The PDK used here is ASAP7 with modified .lib files: the timing, capacitance and power values were changed, while the .lef, .gds and wire RC files are unchanged. All results below are for the modified .lib, and differ from what the original PDK gives.

--- src/rtl/mbist_pkg.sv ---
// Shared MBIST definitions: controller state encoding and march pattern count.
// Imported by the controller and by the downstream pattern decoder.
package mbist_pkg;

    typedef enum logic [2:0] {
        ST_IDLE  = 3'd0,
        ST_WRITE = 3'd1,
        ST_READ  = 3'd2,
        ST_FLUSH = 3'd3,
        ST_DONE  = 3'd4
    } mbist_state_t;

    localparam int          NUM_PATTERNS = 6;
    localparam logic [2:0]  LAST_Q       = 3'(NUM_PATTERNS - 1);

endpackage

--- src/rtl/mbist_controller.sv ---
// MBIST sequencer: per pattern, write all addresses, read all back, flush the last compare.
// Every output is a register; start is only sampled in IDLE/DONE, so it is ignored while busy.
module mbist_controller
    import mbist_pkg::*;
#(
    parameter int ADDR_W = 4
) (
    input  logic              clk,
    input  logic              rst,
    input  logic              start,
    input  logic              mismatch,
    output logic [2:0]        q,
    output logic [ADDR_W-1:0] addr,
    output logic              we,
    output logic              re,
    output logic              cmp_en,
    output logic              busy,
    output logic              done,
    output logic              fail,
    output logic [ADDR_W-1:0] fail_addr,
    output logic [2:0]        fail_q
);

    mbist_state_t      r_state, w_state_nxt;
    logic [2:0]        r_q, w_q_nxt;
    logic [ADDR_W-1:0] r_addr, w_addr_nxt;
    logic              r_we, w_we_nxt;
    logic              r_re, w_re_nxt;
    logic              r_cmp_en;
    logic [ADDR_W-1:0] r_cmp_addr;
    logic              r_busy, w_busy_nxt;
    logic              r_done, w_done_nxt;
    logic              r_fail, w_fail_nxt;
    logic [ADDR_W-1:0] r_fail_addr, w_fail_addr_nxt;
    logic [2:0]        r_fail_q, w_fail_q_nxt;
    logic              w_addr_last;

    assign w_addr_last = &r_addr;

    always_comb begin
        w_state_nxt     = r_state;
        w_q_nxt         = r_q;
        w_addr_nxt      = r_addr;
        w_we_nxt        = 1'b0;
        w_re_nxt        = 1'b0;
        w_busy_nxt      = 1'b0;
        w_done_nxt      = 1'b0;
        w_fail_nxt      = r_fail;
        w_fail_addr_nxt = r_fail_addr;
        w_fail_q_nxt    = r_fail_q;

        // r_q still names the pattern under compare, including the FLUSH cycle
        if (r_cmp_en && mismatch && !r_fail) begin
            w_fail_nxt      = 1'b1;
            w_fail_addr_nxt = r_cmp_addr;
            w_fail_q_nxt    = r_q;
        end

        unique case (r_state)
            ST_IDLE: begin
                if (start) begin
                    w_state_nxt     = ST_WRITE;
                    w_q_nxt         = 3'd0;
                    w_addr_nxt      = '0;
                    w_we_nxt        = 1'b1;
                    w_busy_nxt      = 1'b1;
                    w_fail_nxt      = 1'b0;
                    w_fail_addr_nxt = '0;
                    w_fail_q_nxt    = 3'd0;
                end
            end
            ST_WRITE: begin
                w_busy_nxt = 1'b1;
                if (w_addr_last) begin
                    w_state_nxt = ST_READ;
                    w_addr_nxt  = '0;
                    w_re_nxt    = 1'b1;
                end else begin
                    w_addr_nxt  = r_addr + ADDR_W'(1);
                    w_we_nxt    = 1'b1;
                end
            end
            ST_READ: begin
                w_busy_nxt = 1'b1;
                if (w_addr_last) begin
                    w_state_nxt = ST_FLUSH;
                end else begin
                    w_addr_nxt  = r_addr + ADDR_W'(1);
                    w_re_nxt    = 1'b1;
                end
            end
            ST_FLUSH: begin
                if (r_q == LAST_Q) begin
                    w_state_nxt = ST_DONE;
                    w_done_nxt  = 1'b1;
                end else begin
                    w_state_nxt = ST_WRITE;
                    w_q_nxt     = r_q + 3'd1;
                    w_addr_nxt  = '0;
                    w_we_nxt    = 1'b1;
                    w_busy_nxt  = 1'b1;
                end
            end
            ST_DONE: begin
                if (start) begin
                    w_done_nxt  = 1'b1;
                end else begin
                    w_state_nxt = ST_IDLE;
                end
            end
            default: begin
                w_state_nxt = ST_IDLE;
            end
        endcase
    end

    always_ff @(posedge clk or posedge rst) begin
        if (rst) begin
            r_state     <= ST_IDLE;
            r_q         <= 3'd0;
            r_addr      <= '0;
            r_we        <= 1'b0;
            r_re        <= 1'b0;
            r_cmp_en    <= 1'b0;
            r_cmp_addr  <= '0;
            r_busy      <= 1'b0;
            r_done      <= 1'b0;
            r_fail      <= 1'b0;
            r_fail_addr <= '0;
            r_fail_q    <= 3'd0;
        end else begin
            r_state     <= w_state_nxt;
            r_q         <= w_q_nxt;
            r_addr      <= w_addr_nxt;
            r_we        <= w_we_nxt;
            r_re        <= w_re_nxt;
            r_cmp_en    <= r_re;
            r_cmp_addr  <= r_addr;
            r_busy      <= w_busy_nxt;
            r_done      <= w_done_nxt;
            r_fail      <= w_fail_nxt;
            r_fail_addr <= w_fail_addr_nxt;
            r_fail_q    <= w_fail_q_nxt;
        end
    end

    assign q         = r_q;
    assign addr      = r_addr;
    assign we        = r_we;
    assign re        = r_re;
    assign cmp_en    = r_cmp_en;
    assign busy      = r_busy;
    assign done      = r_done;
    assign fail      = r_fail;
    assign fail_addr = r_fail_addr;
    assign fail_q    = r_fail_q;

endmodule

--- config.mk ---
export PLATFORM = asap7
export DESIGN_NAME = mbist_controller
export DESIGN_NICKNAME = d
export VERILOG_FILES = /design/src/rtl/mbist_pkg.sv /design/src/rtl/mbist_controller.sv
export SDC_FILE = /design/constraint.sdc
export NUM_CORES = 1
export LEC_CHECK = 0
export BC_NLDM_LIB_FILES = /design/modified/asap7sc7p5t_AO_RVT_FF_nldm_211120.lib /design/modified/asap7sc7p5t_INVBUF_RVT_FF_nldm_220122.lib /design/modified/asap7sc7p5t_OA_RVT_FF_nldm_211120.lib /design/modified/asap7sc7p5t_SIMPLE_RVT_FF_nldm_211120.lib /design/modified/asap7sc7p5t_SEQ_RVT_FF_nldm_220123.lib
export BUFFER_PORTS_ARGS = -buffer_cell BUFx2_ASAP7_75t_R
export CORE_AREA = 1 1 7.9 8.1
export CORNER = BC
export CTS_CLUSTER_DIAMETER = 5
export DETAILED_ROUTE_END_ITERATION = 10
export DIE_AREA = 0 0 8.9 9.1
export GPL_ROUTABILITY_DRIVEN = 0
export PLACE_DENSITY = 0.62
export SYNTH_ARGS = -nofsm -noshare
export SYNTH_HDL_FRONTEND = slang
export SYNTH_SLANG_ARGS = --single-unit
--- constraint.sdc ---
# times in ps, capacitances in fF
create_clock -name clk -period 140 [get_ports clk]
set_input_delay 0 -clock clk [delete_from_list [all_inputs] [get_ports clk]]
set_output_delay 0 -clock clk [all_outputs]
set_load 2 [all_outputs]
--- asap7_excerpts/config.mk ---
# Some lines of asap7/config.mk
# A value set with ?= is a default, which the design's own settings replace.
export DONT_USE_CELLS          = *x1p*_ASAP7* *xp*_ASAP7*
export DONT_USE_CELLS          += SDF* ICG*
export PLACE_DENSITY ?= 0.60
export MIN_ROUTING_LAYER       ?= M2
export MIN_CLK_ROUTING_LAYER   ?= M4
export MAX_ROUTING_LAYER       ?= M7
--- asap7_excerpts/tech.lef ---
# Some lines of asap7/lef/asap7_tech_1x_201209.lef
LAYER M1
  TYPE ROUTING ;
  DIRECTION VERTICAL ;
  PITCH 0.036 ;
  WIDTH 0.018 ;
END M1
LAYER M2
  TYPE ROUTING ;
  DIRECTION HORIZONTAL ;
  WIDTH 0.018 ;
  PITCH 0.045 0.036 ;
END M2
LAYER M3
  TYPE ROUTING ;
  DIRECTION VERTICAL ;
  PITCH 0.036 ;
  WIDTH 0.018 ;
END M3
LAYER M4
  TYPE ROUTING ;
  DIRECTION HORIZONTAL ;
  PITCH 0.048 ;
  WIDTH 0.024 ;
END M4
LAYER M5
  TYPE ROUTING ;
  DIRECTION VERTICAL ;
  PITCH 0.048 ;
  WIDTH 0.024 ;
END M5
LAYER M6
  TYPE ROUTING ;
  DIRECTION HORIZONTAL ;
  PITCH 0.064 ;
  WIDTH 0.032 ;
END M6
LAYER M7
  TYPE ROUTING ;
  DIRECTION VERTICAL ;
  PITCH 0.064 ;
  WIDTH 0.032 ;
  TYPE ROUTING ;
  DIRECTION VERTICAL ;
END M7
# Some lines of asap7/lef/asap7sc7p5t_28_R_1x_220121a.lef
SITE asap7sc7p5t
  CLASS CORE ;
  SIZE 0.054 BY 0.270 ;
END asap7sc7p5t
--- asap7_excerpts/setRC.tcl ---
# Some lines of asap7/setRC.tcl
# Resistance in kohm and capacitance in fF, per um of wire. Final timing uses extracted values instead.
set_layer_rc -layer M2 -resistance 4.62311E-02 -capacitance 1.84542E-01
set_layer_rc -layer M3 -resistance 3.63251E-02 -capacitance 1.53955E-01
set_layer_rc -layer M4 -resistance 2.03083E-02 -capacitance 1.89434E-01
set_layer_rc -layer M5 -resistance 1.93005E-02 -capacitance 1.71593E-01
set_layer_rc -layer M6 -resistance 1.18619E-02 -capacitance 1.76146E-01
set_layer_rc -layer M7 -resistance 1.25311E-02 -capacitance 1.47030E-01
set_wire_rc -signal -resistance 3.23151E-02 -capacitance 1.73323E-01
set_wire_rc -clock -resistance 5.13971E-02 -capacitance 1.44549E-01
--- asap7_excerpts/modified/cells.lib ---
/* modified .lib: these are not the original PDK's values */
/* An excerpt, not the whole library; the values are the modified ones that the flow read. It holds,
   for a selection of cell families, the type with the most total area after synthesis of run 1. It
   also covers part of the worst setup path after layout of run 1. Delay tables are given for some
   arcs of that path, cut to the rows and columns near its slews and loads. Of an arc's conditions,
   only those that set its delay on the path are kept. The other tables are samples, cut to their
   first index points. Units and nominal conditions, the same in each file, are given once.
   Everything else is left out. */
/* /design/modified/asap7sc7p5t_AO_RVT_FF_nldm_211120.lib (modified) */
library (asap7sc7p5t_AO_RVT_FF_nldm_211120) {
  delay_model : table_lookup;
  capacitive_load_unit (1,ff);
  leakage_power_unit : "1pW";
  time_unit : "1ps";
  voltage_unit : "1V";
  nom_voltage : 0.77;
  lu_table_template (delay_template_7x7_x1) {
    variable_1 : input_net_transition;
    variable_2 : total_output_net_capacitance;
  }
  cell (AO21x1_ASAP7_75t_R) {
    area : 0.08748;
    leakage_power () {
      value : 123.843;
    }
    pin (Y) {
      direction : output;
      function : "(A1 * A2) + (B)";
      max_capacitance : 46.08;
    }
    pin (A1) {
      direction : input;
      capacitance : 0.558007;
    }
    pin (A2) {
      direction : input;
      capacitance : 0.570756;
    }
    pin (B) {
      direction : input;
      capacitance : 0.571017;
    }
  }
  cell (AO221x2_ASAP7_75t_R) {
    area : 0.16038;
    pin (Y) {
      direction : output;
      function : "(A1 * A2) + (B1 * B2) + (C)";
      max_capacitance : 92.16;
      timing () {
        related_pin : "A2";
        timing_sense : positive_unate;
        timing_type : combinational;
        when : "(A1 * !B1 * !B2 * !C)";
        cell_rise (delay_template_7x7_x1) {
          index_1 ("5, 10");
          index_2 ("1.44, 2.88, 5.76");
          values ( \
            "13.7448, 15.4326, 18.2086", \
            "14.306, 15.9868, 18.7625" \
          );
        }
      }
    }
    pin (A1) {
      direction : input;
      capacitance : 0.47155;
    }
    pin (A2) {
      direction : input;
      capacitance : 0.440486;
    }
    pin (B1) {
      direction : input;
      capacitance : 0.513566;
    }
    pin (B2) {
      direction : input;
      capacitance : 0.483418;
    }
    pin (C) {
      direction : input;
      capacitance : 0.480598;
    }
  }
}
/* /design/modified/asap7sc7p5t_INVBUF_RVT_FF_nldm_220122.lib (modified) */
library (asap7sc7p5t_INVBUF_RVT_FF_nldm_211120) {
  lu_table_template (delay_template_7x7_x1) {
    variable_1 : input_net_transition;
    variable_2 : total_output_net_capacitance;
  }
  power_lut_template (power_template_7x7_x1) {
    variable_1 : input_transition_time;
    variable_2 : total_output_net_capacitance;
  }
  cell (BUFx2_ASAP7_75t_R) {
    area : 0.0729;
    leakage_power () {
      value : 129.598;
    }
    pin (Y) {
      direction : output;
      function : "A";
      max_capacitance : 92.16;
      timing () {
        related_pin : "A";
        timing_sense : positive_unate;
        timing_type : combinational;
        cell_rise (delay_template_7x7_x1) {
          index_1 ("5, 10");
          index_2 ("1.44, 2.88, 5.76");
          values ( \
            "10.6514, 12.571, 15.9749", \
            "11.9312, 13.846, 17.252" \
          );
        }
      }
    }
    pin (A) {
      direction : input;
      capacitance : 0.646287;
    }
  }
  cell (INVx1_ASAP7_75t_R) {
    area : 0.04374;
    leakage_power () {
      value : 49.9028;
    }
    pin (Y) {
      direction : output;
      function : "!A";
      max_capacitance : 46.08;
      timing () {
        related_pin : "A";
        timing_sense : negative_unate;
        timing_type : combinational;
        cell_rise (delay_template_7x7_x1) {
          index_1 ("5, 10");
          index_2 ("0.72, 1.44, 2.88");
          values ( \
            "3.14032, 4.33438, 6.67255", \
            "4.03397, 5.35117, 7.6788" \
          );
        }
      }
      internal_power () {
        related_pin : "A";
        rise_power (power_template_7x7_x1) {
          index_1 ("5, 10, 20");
          index_2 ("0.72, 1.44");
          values ( \
            "0.118647, 0.122195", \
            "0.114236, 0.116372", \
            "0.115777, 0.116611" \
          );
        }
      }
    }
    pin (A) {
      direction : input;
      capacitance : 0.663205;
    }
  }
}
/* /design/modified/asap7sc7p5t_OA_RVT_FF_nldm_211120.lib (modified) */
library (asap7sc7p5t_OA_RVT_FF_nldm_211120) {
  lu_table_template (delay_template_7x7_x1) {
    variable_1 : input_net_transition;
    variable_2 : total_output_net_capacitance;
  }
  power_lut_template (power_template_7x7_x1) {
    variable_1 : input_transition_time;
    variable_2 : total_output_net_capacitance;
  }
  cell (OA211x2_ASAP7_75t_R) {
    area : 0.11664;
    leakage_power () {
      value : 240.615;
    }
    pin (Y) {
      direction : output;
      function : "(A1 * B * C) + (A2 * B * C)";
      max_capacitance : 92.16;
      timing () {
        related_pin : "A1";
        timing_sense : positive_unate;
        timing_type : combinational;
        cell_rise (delay_template_7x7_x1) {
          index_1 ("5, 10, 20");
          index_2 ("1.44, 2.88, 5.76");
          values ( \
            "9.87309, 11.3442, 13.7739", \
            "10.5971, 12.0194, 14.4608", \
            "11.9912, 13.448, 15.8802" \
          );
        }
      }
      internal_power () {
        related_pin : "C";
        when : "(!A1 * A2 * B)";
        rise_power (power_template_7x7_x1) {
          index_1 ("5, 10, 20");
          index_2 ("1.44, 2.88");
          values ( \
            "0.176566, 0.181182", \
            "0.174928, 0.179388", \
            "0.172896, 0.176664" \
          );
        }
      }
    }
    pin (A1) {
      direction : input;
      capacitance : 0.514108;
    }
    pin (A2) {
      direction : input;
      capacitance : 0.541898;
    }
    pin (B) {
      direction : input;
      capacitance : 0.415166;
    }
    pin (C) {
      direction : input;
      capacitance : 0.424898;
    }
  }
}
/* /design/modified/asap7sc7p5t_SIMPLE_RVT_FF_nldm_211120.lib (modified) */
library (asap7sc7p5t_SIMPLE_RVT_FF_nldm_250407) {
  lu_table_template (delay_template_7x7) {
    variable_1 : input_net_transition;
    variable_2 : total_output_net_capacitance;
  }
  cell (AND2x2_ASAP7_75t_R) {
    area : 0.08748;
    pin (Y) {
      direction : output;
      function : "(A * B)";
      max_capacitance : 92.16;
      timing () {
        related_pin : "B";
        timing_sense : positive_unate;
        timing_type : combinational;
        cell_fall (delay_template_7x7) {
          index_1 ("5, 10, 20");
          index_2 ("2.88, 5.76, 11.52");
          values ( \
            "7.92457, 9.79657, 13.2054", \
            "8.7293, 10.603, 14.0212", \
            "10.2889, 12.1708, 15.5848" \
          );
        }
      }
    }
    pin (A) {
      direction : input;
      capacitance : 0.656011;
    }
    pin (B) {
      direction : input;
      capacitance : 0.669333;
    }
  }
  cell (AND3x1_ASAP7_75t_R) {
    area : 0.08748;
    cell_leakage_power : 125.096;
    leakage_power () {
      value : 125.096;
    }
    pin (Y) {
      direction : output;
      function : "(A * B * C)";
      max_capacitance : 46.08;
    }
    pin (A) {
      direction : input;
      capacitance : 0.757854;
    }
    pin (B) {
      direction : input;
      capacitance : 0.710439;
    }
    pin (C) {
      direction : input;
      capacitance : 0.748684;
    }
  }
  cell (NAND2x1_ASAP7_75t_R) {
    area : 0.08748;
    cell_leakage_power : 110.995;
    leakage_power () {
      value : 110.995;
    }
    pin (Y) {
      direction : output;
      function : "(!A) + (!B)";
      max_capacitance : 46.08;
    }
    pin (A) {
      direction : input;
      capacitance : 1.07898;
    }
    pin (B) {
      direction : input;
      capacitance : 1.08055;
    }
  }
  cell (NAND2x2_ASAP7_75t_R) {
    area : 0.1458;
    pin (Y) {
      direction : output;
      function : "(!A) + (!B)";
      max_capacitance : 92.16;
      timing () {
        related_pin : "B";
        timing_sense : negative_unate;
        timing_type : combinational;
        cell_rise (delay_template_7x7) {
          index_1 ("5, 10");
          index_2 ("1.44, 2.88, 5.76");
          values ( \
            "3.29813, 4.39009, 6.46521", \
            "4.11994, 5.22179, 7.30678" \
          );
        }
      }
    }
    pin (A) {
      direction : input;
      capacitance : 2.09909;
    }
    pin (B) {
      direction : input;
      capacitance : 2.22176;
    }
  }
  cell (NOR2x1_ASAP7_75t_R) {
    area : 0.08748;
    cell_leakage_power : 49.5427;
    leakage_power () {
      value : 49.5427;
    }
    pin (Y) {
      direction : output;
      function : "(!A * !B)";
      max_capacitance : 46.08;
      timing () {
        related_pin : "A";
        timing_sense : negative_unate;
        timing_type : combinational;
        cell_rise (delay_template_7x7) {
          index_1 ("5, 10, 20");
          index_2 ("0.72, 1.44");
          values ( \
            "3.84408, 4.91434", \
            "4.53456, 5.63898", \
            "5.42412, 6.74089" \
          );
        }
      }
    }
    pin (A) {
      direction : input;
      capacitance : 1.20928;
    }
    pin (B) {
      direction : input;
      capacitance : 1.22565;
    }
  }
  cell (OR3x1_ASAP7_75t_R) {
    area : 0.08748;
    cell_leakage_power : 112.122;
    leakage_power () {
      value : 112.122;
    }
    pin (Y) {
      direction : output;
      function : "(A) + (B) + (C)";
      max_capacitance : 46.08;
    }
    pin (A) {
      direction : input;
      capacitance : 0.849804;
    }
    pin (B) {
      direction : input;
      capacitance : 0.797143;
    }
    pin (C) {
      direction : input;
      capacitance : 0.840148;
    }
  }
  cell (OR4x2_ASAP7_75t_R) {
    area : 0.11664;
    pin (Y) {
      direction : output;
      function : "(A) + (B) + (C) + (D)";
      max_capacitance : 92.16;
      timing () {
        related_pin : "C";
        timing_sense : positive_unate;
        timing_type : combinational;
        cell_fall (delay_template_7x7) {
          index_1 ("10, 20");
          index_2 ("2.88, 5.76");
          values ( \
            "29.6676, 34.0734", \
            "31.1192, 35.525" \
          );
        }
      }
    }
    pin (A) {
      direction : input;
      capacitance : 0.854039;
    }
    pin (B) {
      direction : input;
      capacitance : 0.798161;
    }
    pin (C) {
      direction : input;
      capacitance : 0.795188;
    }
    pin (D) {
      direction : input;
      capacitance : 0.81863;
    }
  }
  cell (TIEHIx1_ASAP7_75t_R) {
    area : 0.04374;
    cell_leakage_power : 1.78158;
    leakage_power () {
      value : 1.78158;
    }
    pin (H) {
      direction : output;
      function : "1";
    }
  }
  cell (XOR2x2_ASAP7_75t_R) {
    area : 0.16038;
    cell_leakage_power : 178.224;
    leakage_power () {
      value : 178.224;
    }
    pin (Y) {
      direction : output;
      function : "(A * !B) + (!A * B)";
      max_capacitance : 92.16;
      timing () {
        related_pin : "A";
        timing_sense : non_unate;
        timing_type : combinational;
        cell_rise (delay_template_7x7) {
          index_1 ("5, 10");
          index_2 ("1.44, 2.88, 5.76");
          values ( \
            "15.9602, 17.7464, 20.7871", \
            "16.974, 18.7631, 21.8032" \
          );
        }
      }
    }
    pin (A) {
      direction : input;
      capacitance : 1.19499;
    }
    pin (B) {
      direction : input;
      capacitance : 1.29809;
    }
  }
}
/* /design/modified/asap7sc7p5t_SEQ_RVT_FF_nldm_220123.lib (modified) */
library (asap7sc7p5t_SEQ_RVT_FF_nldm_220123) {
  lu_table_template (delay_template_7x7) {
    variable_1 : input_net_transition;
    variable_2 : total_output_net_capacitance;
  }
  power_lut_template (passive_power_template_7x1) {
    variable_1 : input_transition_time;
  }
  cell (DFFASRHQNx1_ASAP7_75t_R) {
    area : 0.37908;
    leakage_power () {
      value : 219.272;
    }
    pin (QN) {
      direction : output;
      function : "IQN";
      max_capacitance : 46.08;
      timing () {
        related_pin : "CLK";
        timing_sense : non_unate;
        timing_type : rising_edge;
        cell_fall (delay_template_7x7) {
          index_1 ("10, 20, 40, 80");
          index_2 ("1.44, 2.88, 5.76, 11.52");
          values ( \
            "21.8285, 25.1131, 30.1209, 38.1993", \
            "23.2824, 26.5715, 31.5796, 39.6565", \
            "25.4388, 28.7231, 33.7352, 41.817", \
            "28.303, 31.5892, 36.5991, 44.6895" \
          );
        }
      }
    }
    pin (CLK) {
      direction : input;
      capacitance : 0.477994;
      internal_power () {
        when : "(!D * !RESETN * !SETN * !QN)";
        rise_power (passive_power_template_7x1) {
          index_1 ("5, 10");
          values ( \
            "0.384675, 0.379109" \
          );
        }
      }
    }
    pin (D) {
      direction : input;
      capacitance : 0.592258;
    }
    pin (RESETN) {
      direction : input;
      capacitance : 0.762764;
    }
    pin (SETN) {
      direction : input;
      capacitance : 1.10624;
    }
    ff (IQN,IQNN) {
      clear : "!SETN";
      clocked_on : "CLK";
      next_state : "!D";
      preset : "!RESETN";
    }
  }
}
Results with the modified .lib:
==> The excerpt's cells in the synthesized netlist of run 1 <==
{ "synth_cells_by_type": {"columns": ["cell_type", "n", "area_um2"], "rows": [
  ["DFFASRHQNx1", 27, 10.235],
  ["INVx1", 25, 1.094],
  ["OA211x2", 9, 1.050],
  ["NAND2x1", 11, 0.962],
  ["AND3x1", 9, 0.787],
  ["AND2x2", 8, 0.700],
  ["AO21x1", 8, 0.700],
  ["OR3x1", 5, 0.437],
  ["NOR2x1", 2, 0.175],
  ["AO221x2", 1, 0.160],
  ["XOR2x2", 1, 0.160],
  ["BUFx2", 2, 0.146],
  ["NAND2x2", 1, 0.146],
  ["OR4x2", 1, 0.117],
  ["TIEHIx1", 1, 0.044],
  ["types not in the excerpt (10)", 13, 1.414],
  ["all cells", 124, 18.327]
]} }

==> Slew, load and delay along the final worst setup path of run 1 <==
Loads are pin plus wire capacitance. Wire resistance can move a delay away from a plain table lookup.
{ "layout_launch": {"kind": "flip-flop to flip-flop", "launch_clock_arrival_ps": 31.3} }
{ "layout_arcs": {"columns": ["cell_type", "arc", "edges", "wire_delay_in_ps", "input_transition_ps", "fanout", "load_cap_fF", "arc_delay_ps"], "rows": [
  ["DFFASRHQNx1", "CLK -> QN", "rise -> fall", 0.0, 27.4, 4, 3.87, 28.8],
  ["OR4x2", "C -> Y", "fall -> fall", 0.6, 17.5, 6, 4.93, 33.7],
  ["OR3x1", "C -> Y", "fall -> fall", 0.4, 18.9, 1, 0.68, 18.5],
  ["AND2x2", "B -> Y", "fall -> fall", 0.0, 7.1, 2, 3.00, 8.2],
  ["NAND2x2", "B -> Y", "fall -> rise", 0.2, 5.6, 4, 2.63, 4.2],
  ["AO221x2", "A2 -> Y", "rise -> rise", 0.3, 6.8, 1, 0.83, 13.2]
]} }
{ "layout_path_end": {"arrival_time_ps": 139.4, "required_ps": 166.6, "slack_ps": 27.2} }

Results with the modified .lib:
==> results of run 1 <==
==> synth_stat cells <==
cell / instances / area [um^2]
AO32x1_ASAP7_75t_R: 1 / 0.117
AND4x1_ASAP7_75t_R: 1 / 0.102
OR3x1_ASAP7_75t_R: 5 / 0.437
OAI21x1_ASAP7_75t_R: 1 / 0.117
AND5x1_ASAP7_75t_R: 1 / 0.117
TIEHIx1_ASAP7_75t_R: 1 / 0.0437
AND2x2_ASAP7_75t_R: 8 / 0.700
AND3x1_ASAP7_75t_R: 9 / 0.787
OA21x2_ASAP7_75t_R: 3 / 0.306
OR4x2_ASAP7_75t_R: 1 / 0.117
NAND2x1_ASAP7_75t_R: 11 / 0.962
NAND2x2_ASAP7_75t_R: 1 / 0.146
BUFx2_ASAP7_75t_R: 2 / 0.146
INVx1_ASAP7_75t_R: 25 / 1.09
OR3x2_ASAP7_75t_R: 1 / 0.102
BUFx3_ASAP7_75t_R: 1 / 0.0875
NOR2x1_ASAP7_75t_R: 2 / 0.175
AO221x2_ASAP7_75t_R: 1 / 0.160
XOR2x2_ASAP7_75t_R: 1 / 0.160
OA211x2_ASAP7_75t_R: 9 / 1.05
AND4x2_ASAP7_75t_R: 2 / 0.233
OA22x2_ASAP7_75t_R: 1 / 0.146
DFFASRHQNx1_ASAP7_75t_R: 27 / 10.2
OR2x2_ASAP7_75t_R: 1 / 0.0875
AO21x1_ASAP7_75t_R: 8 / 0.700
==> what timing repair did <==
action,in CTS,in global routing
setup endpoints to repair,0,0
hold buffers,6,0
setup buffers,0,0
resized for setup,0,0
hold endpoints to repair,41,0
==> layout make-up <==
| type | count | area (um^2) |
|---|---|---|
| clock buffers | 3 | 0.219 |
| flip-flops and latches | 27 | 10.2 |
| repair buffers | 30 | 2.20 |
| inverters | 25 | 1.09 |
| clock inverters | 1 | 0.0875 |
| well taps | 52 | 1.52 |
| tie cells | 27 | 1.18 |
| fillers | 268 | 24.9 |
| multi-input cells | 68 | 6.72 |
==> worst max path at each step <==
| stage | depth (start not counted) | start | slack (ps) | endpoint |
|---|---|---|---|---|
| 6_report | 5 | addr[2] | 27 | addr[2] |
| 2_1_floorplan | 5 | addr[2] | 32 | addr[2] |
| 3_3_place_gp | 5 | addr[2] | 30 | addr[2] |
| 5_1_grt | 5 | addr[2] | 25 | addr[2] |
| 3_5_place_dp | 5 | addr[2] | 29 | addr[2] |
| 4_1_cts | 5 | addr[2] | 28 | addr[2] |
==> metal layers <==
layer	track usage	wire length, um	vias up
M1	-	-	493
M7	0	0	-
M2	0.100	109	678
M4	0.0149	25	13
M6	0	0	0
M3	0.101	148	56
M5	0.0183	7	0
==> sequential cells by signal, summed over array words and instances (netlist names) <==
name / count
r_state: 3
fail_q: 3
re: 1
fail_addr: 4
cmp_en: 1
busy: 1
addr: 4
we: 1
q: 3
fail: 1
done: 1
r_cmp_addr: 4
==> critical path, stage by stage, from the launching register on <==
cell,delay (ps)
DFFASRHQNx1_ASAP7_75t_R,29
OR4x2_ASAP7_75t_R,34
OR3x1_ASAP7_75t_R,18
AND2x2_ASAP7_75t_R,8
NAND2x2_ASAP7_75t_R,4
AO221x2_ASAP7_75t_R,13
==> power breakdown <==
| part | switching, W | leakage, nW | internal (W) |
|---|---|---|---|
| clock | 0.0000883 | 0.294 | 0.0000237 |
| sequential | 0.0000820 | 3.42 | 0.000462 |
| combinational | 0.000248 | 13.6 | 0.000252 |
==> kinds of logic after synthesis <==
logic type,share of synthesized area
xor gates and xnor gates,0.00875
buffers and inverters,0.0724
and+or+nand+nor,0.216
AOI/OAI and AO/OA,0.142
other,0.00239
DFF,0.558
==> per-stage QoR <==
step	cells	hold slack (ps)
after floorplan	150	7.17
after global placement	223	16.6
after detailed placement	223	16.8
after CTS	233	5.45
after global routing	233	5.66
final	233	6.35
==> flow_summary.json, run 1 <==
{
  "layout.cell_area.non_filler_um2": 23.3,
  "hp-class": "in2reg",
  "grt_util_all_layers": 0.0482,
  "path_class": "reg2reg",
  "ys_warn_count": 1,
  "dp_slack_ps": 28.7,
  "finalWorstPathRequiredPeriod_ps": 113,
  "max_capacitance_violation_count": 0,
  "crit-reg2reg-launch": "addr[2]",
  "cellLeakagePower_nw": 17.3,
  "cts.sink_count": 27,
  "cts_root_buf": "BUFx2_ASAP7_75t_R",
  "cp_data_arrival_time_ps": 139,
  "post_synthesis_cell_area_um2": 18.3,
  "clockBufferDepth": 2,
  "critical_path.max_fanout": 6,
  "vias": 1240,
  "synth-seq-area-share": 0.558,
  "post-route-worst-setup-slack_ps": 27.2,
  "core_box_area_um2": 48.1,
  "grt_first_pass_wirelength_um": 498,
  "drtPass1Iterations": 4,
  "layout_commonest_cell": "BUFx2_ASAP7_75t_R",
  "ant_nets": 0,
  "cp-end-kind": "flip-flop",
  "clock_tree.htree_level_count": 1,
  "detailedRoute.firstIterationViolations": 27,
  "final_setup_violations": 0,
  "power.ir.vdd_worst_v": 0.00774,
  "slew-limit-headroom": 0.702,
  "run_status": "completed",
  "reg2reg_slack_ps": 27,
  "num-nets-final": 186,
  "clock_latency_on_the_worst_skew_pair_ps": 32,
  "synthesis.area_per_instance_um2": 0.148,
  "hold-path-endpoint": "r_state[2]",
  "largest_net_degree_at_the_start_of_global_routing": 28,
  "detailed_placement_wirelength_estimate_um": 226,
  "ios": 24,
  "reg2regPathDepth": 5,
  "mostFrequentLayoutCells": "32 x BUFx2_ASAP7_75t_R, 27 x DFFASRHQNx1_ASAP7_75t_R, 27 x TIEHIx1_ASAP7_75t_R, 25 x INVx1_ASAP7_75t_R, 11 x NAND2x1_ASAP7_75t_R",
  "required_ps": 167,
  "fin_tns_setup_ps": 0,
  "die_width_um": 8.90,
  "cts.reportedPaths.clkPinSlew_ps": 27,
  "holdCritStartpoint": "start",
  "cp-start-kind": "flip-flop",
  "timing.hold.worst_path_depth": 6,
  "wl_um": 291,
  "final.period_utilization": 0.806,
  "drt-vias-per-instance": 5.32,
  "tritoncts_clock_tree": "done",
  "critical_path.reg2reg.endpoint": "addr[2]",
  "die_area_um2": 81.0,
  "die_h_um": 9.10,
  "worstMarginPinSlew_ps": 95.5,
  "tritoncts.num_buffers": 3,
  "report.final.hold_viol_count": 0,
  "final_max_slew_viol_count": 0,
  "power_density_mw_per_mm2": 49700,
  "layout-drive-gt1-share": 0.348,
  "first_global_vias": 1162,
  "synth.ff_latch_count": 27,
  "grt_setup_unrepaired": "no",
  "routed_wirelength_normalized_by_instance_count_um": 1.25,
  "design_power_total_w": 0.00116,
  "areaGrowthSynthToFinish_pct": 26.9,
  "row_count": 26,
  "maximum_clock_frequency_mhz": 8860,
  "initial_core_util": 0.381,
  "globalRouteOverflowTotal": 0,
  "route.detailed.drc": 0,
  "synth.lib_cells_used.distinct": 25,
  "post_dp_cell_area_um2": 22.5,
  "insertedDiodeCount": 0,
  "count_of_mapped_cells_out_of_synthesis": 124,
  "portBuffers": 23,
  "skew_ps": 3.21,
  "layout.core_utilization": 0.483
}
Note: power is estimated with default switching activity, not from simulation.
==> run 2: changes to the inputs <==
PLACE_DENSITY = 0.65   (was 0.62)
clock period = 90 ps   (was 140 ps; I/O delays follow)
Results with the modified .lib:
==> run 2 against run 1 <==
Against the previous run: the flow now finishes with violations (negative setup slack); worst setup slack worse by 40 ps; utilization rose by 4.6 points; die area unchanged; final cell count grew 8.2%; largest cell class unchanged.
==> flow_summary.json, run 2 (synthesized netlist as in run 1, its figures left out) <==
{
  "grt_setup_unrepaired": "yes",
  "layout.cell_area.non_filler_um2": 25.5,
  "cp_data_arrival_time_ps": 128,
  "power_density_mw_per_mm2": 77700,
  "run_status": "finished with violations",
  "maximum_clock_frequency_mhz": 9720,
  "cts.reportedPaths.clkPinSlew_ps": 26,
  "drt-vias-per-instance": 5.53,
  "tritoncts.num_buffers": 3,
  "largest_net_degree_at_the_start_of_global_routing": 28,
  "failed_checks": "negative setup slack",
  "cts.sink_count": 27,
  "portBuffers": 23,
  "skew_ps": 3.17,
  "dp_slack_ps": -10.1,
  "insertedDiodeCount": 0,
  "wl_um": 335,
  "ant_nets": 0,
  "vias": 1393,
  "die_width_um": 8.90,
  "slew-limit-headroom": 0.872,
  "critical_path.max_fanout": 4,
  "m3_wirelength_um": 180,
  "m4_wirelength_um": 24,
  "die_h_um": 9.10,
  "routed_wirelength_normalized_by_instance_count_um": 1.33,
  "number_of_non_filler_instances_in_the_completed_layout": 252,
  "required_ps": 115,
  "mostFrequentLayoutCells": "30 x BUFx2_ASAP7_75t_R, 27 x DFFASRHQNx1_ASAP7_75t_R, 27 x TIEHIx1_ASAP7_75t_R, 19 x INVx1_ASAP7_75t_R, 16 x BUFx3_ASAP7_75t_R",
  "areaGrowthSynthToFinish_pct": 39.0,
  "post-route-worst-setup-slack_ps": -12.9,
  "grt_util_all_layers": 0.0544,
  "max_capacitance_violation_count": 0,
  "detailed_placement_wirelength_estimate_um": 261,
  "power.ir.vdd_worst_v": 0.0115,
  "num-nets-final": 205,
  "cellLeakagePower_nw": 21.8,
  "final.period_utilization": 1.14,
  "core_box_area_um2": 48.1,
  "grt_first_pass_wirelength_um": 572,
  "post_dp_cell_area_um2": 24.0,
  "path_class": "reg2reg",
  "finalWorstPathRequiredPeriod_ps": 103,
  "first_global_vias": 1298,
  "layout-drive-gt1-share": 0.440,
  "clock_latency_on_the_worst_skew_pair_ps": 31,
  "reg2regPathDepth": 5,
  "clock_tree.htree_level_count": 1,
  "ios": 24,
  "cts_root_buf": "BUFx2_ASAP7_75t_R",
  "number_of_cells_after_detailed_placement": 238,
  "report.final.hold_viol_count": 0,
  "tritoncts_clock_tree": "done",
  "initial_core_util": 0.381,
  "cp-start-kind": "flip-flop",
  "row_count": 26,
  "final_max_slew_viol_count": 0,
  "globalRouteOverflowTotal": 0,
  "die_area_um2": 81.0,
  "cp-end-kind": "flip-flop",
  "detailedRoute.firstIterationViolations": 29,
  "layout.core_utilization": 0.529,
  "clockBufferDepth": 2,
  "layout_commonest_cell": "BUFx2_ASAP7_75t_R",
  "hold-worst-slack_ps": 3.06,
  "hp-class": "in2async",
  "drtPass1Iterations": 2,
  "wirelength_m2_um": 121,
  "worstMarginPinSlew_ps": 41.1,
  "route.detailed.drc": 0,
  "final_setup_violations": 8
}
-- run 2: changes by cell type in the layout (fill, tap and decap cells not counted) --
cell	delta
BUFx2_ASAP7_75t_R	-2
BUFx3_ASAP7_75t_R	+15
BUFx6f_ASAP7_75t_R	+7
INVx1_ASAP7_75t_R	-6
INVx2_ASAP7_75t_R	+4
INVx3_ASAP7_75t_R	+2
INVx4_ASAP7_75t_R	-1
-- run 2: power by group --
part | internal, W | leakage [nW] | switching [W]
Sequential | 0.000718 | 3.42 | 0.0000819
Clock | 0.0000575 | 0.389 | 0.000133
Combinational | 0.000494 | 17.9 | 0.000495
-- run 2: final cells by class --
class / instances / area [um^2]
Tap cell: 52 / 1.52
Inverter: 25 / 1.21
Sequential cell: 27 / 10.2
Clock buffer: 4 / 0.365
Tie cell: 27 / 1.18
Fill cell: 263 / 22.7
Timing Repair Buffer: 49 / 4.24
Multi-Input combinational cell: 68 / 6.72
-- run 2: metrics by stage --
| step | setup TNS (ps) | total power [W] |
|---|---|---|
| detailed placement | -40.5 | 0.00174 |
| CTS | -57.1 | 0.00194 |
| finish | -53.0 | 0.00198 |
| global placement | -31.7 | 0.00172 |
| floorplan | -55.2 | 0.00147 |
| global route | -69.4 | 0.00205 |
-- run 2: path summary, 6_finish.rpt --
check                          from      endpoint  slack, ps
max                         addr[0]       addr[2]        -13
min                             rst  fail_addr[3]          3
max reg2reg                 addr[0]       addr[2]        -13
min reg2reg                      re        cmp_en         17
max in group asynchronous       rst       addr[2]         70
min in group clk           mismatch     fail_q[1]          8
-- run 2: metal layers --
layer / share of wire / track usage
M2: 0.36 / 0.116
M6: 0 / 0
M5: 0.027 / 0.0144
M4: 0.072 / 0.0134
M7: 0 / 0
M3: 0.54 / 0.119
-- run 2: what timing repair did --
| action | in CTS | in global routing |
|---|---|---|
| pin swaps | 2 | 6 |
| gates resized for setup | 3 | 12 |
| setup buffers | 1 | 2 |
| endpoints found under the setup margin | 11 | 14 |
| hold buffers | 7 | 0 |
| hold endpoints to repair | 37 | 0 |
-- run 2: worst max-delay path, stage by stage, from the launching register on --
cell,delay [ps]
DFFASRHQNx1_ASAP7_75t_R,25
OR4x2_ASAP7_75t_R,30
OR3x1_ASAP7_75t_R,17
AND2x2_ASAP7_75t_R,8
NAND2x2_ASAP7_75t_R,4
AO221x2_ASAP7_75t_R,13
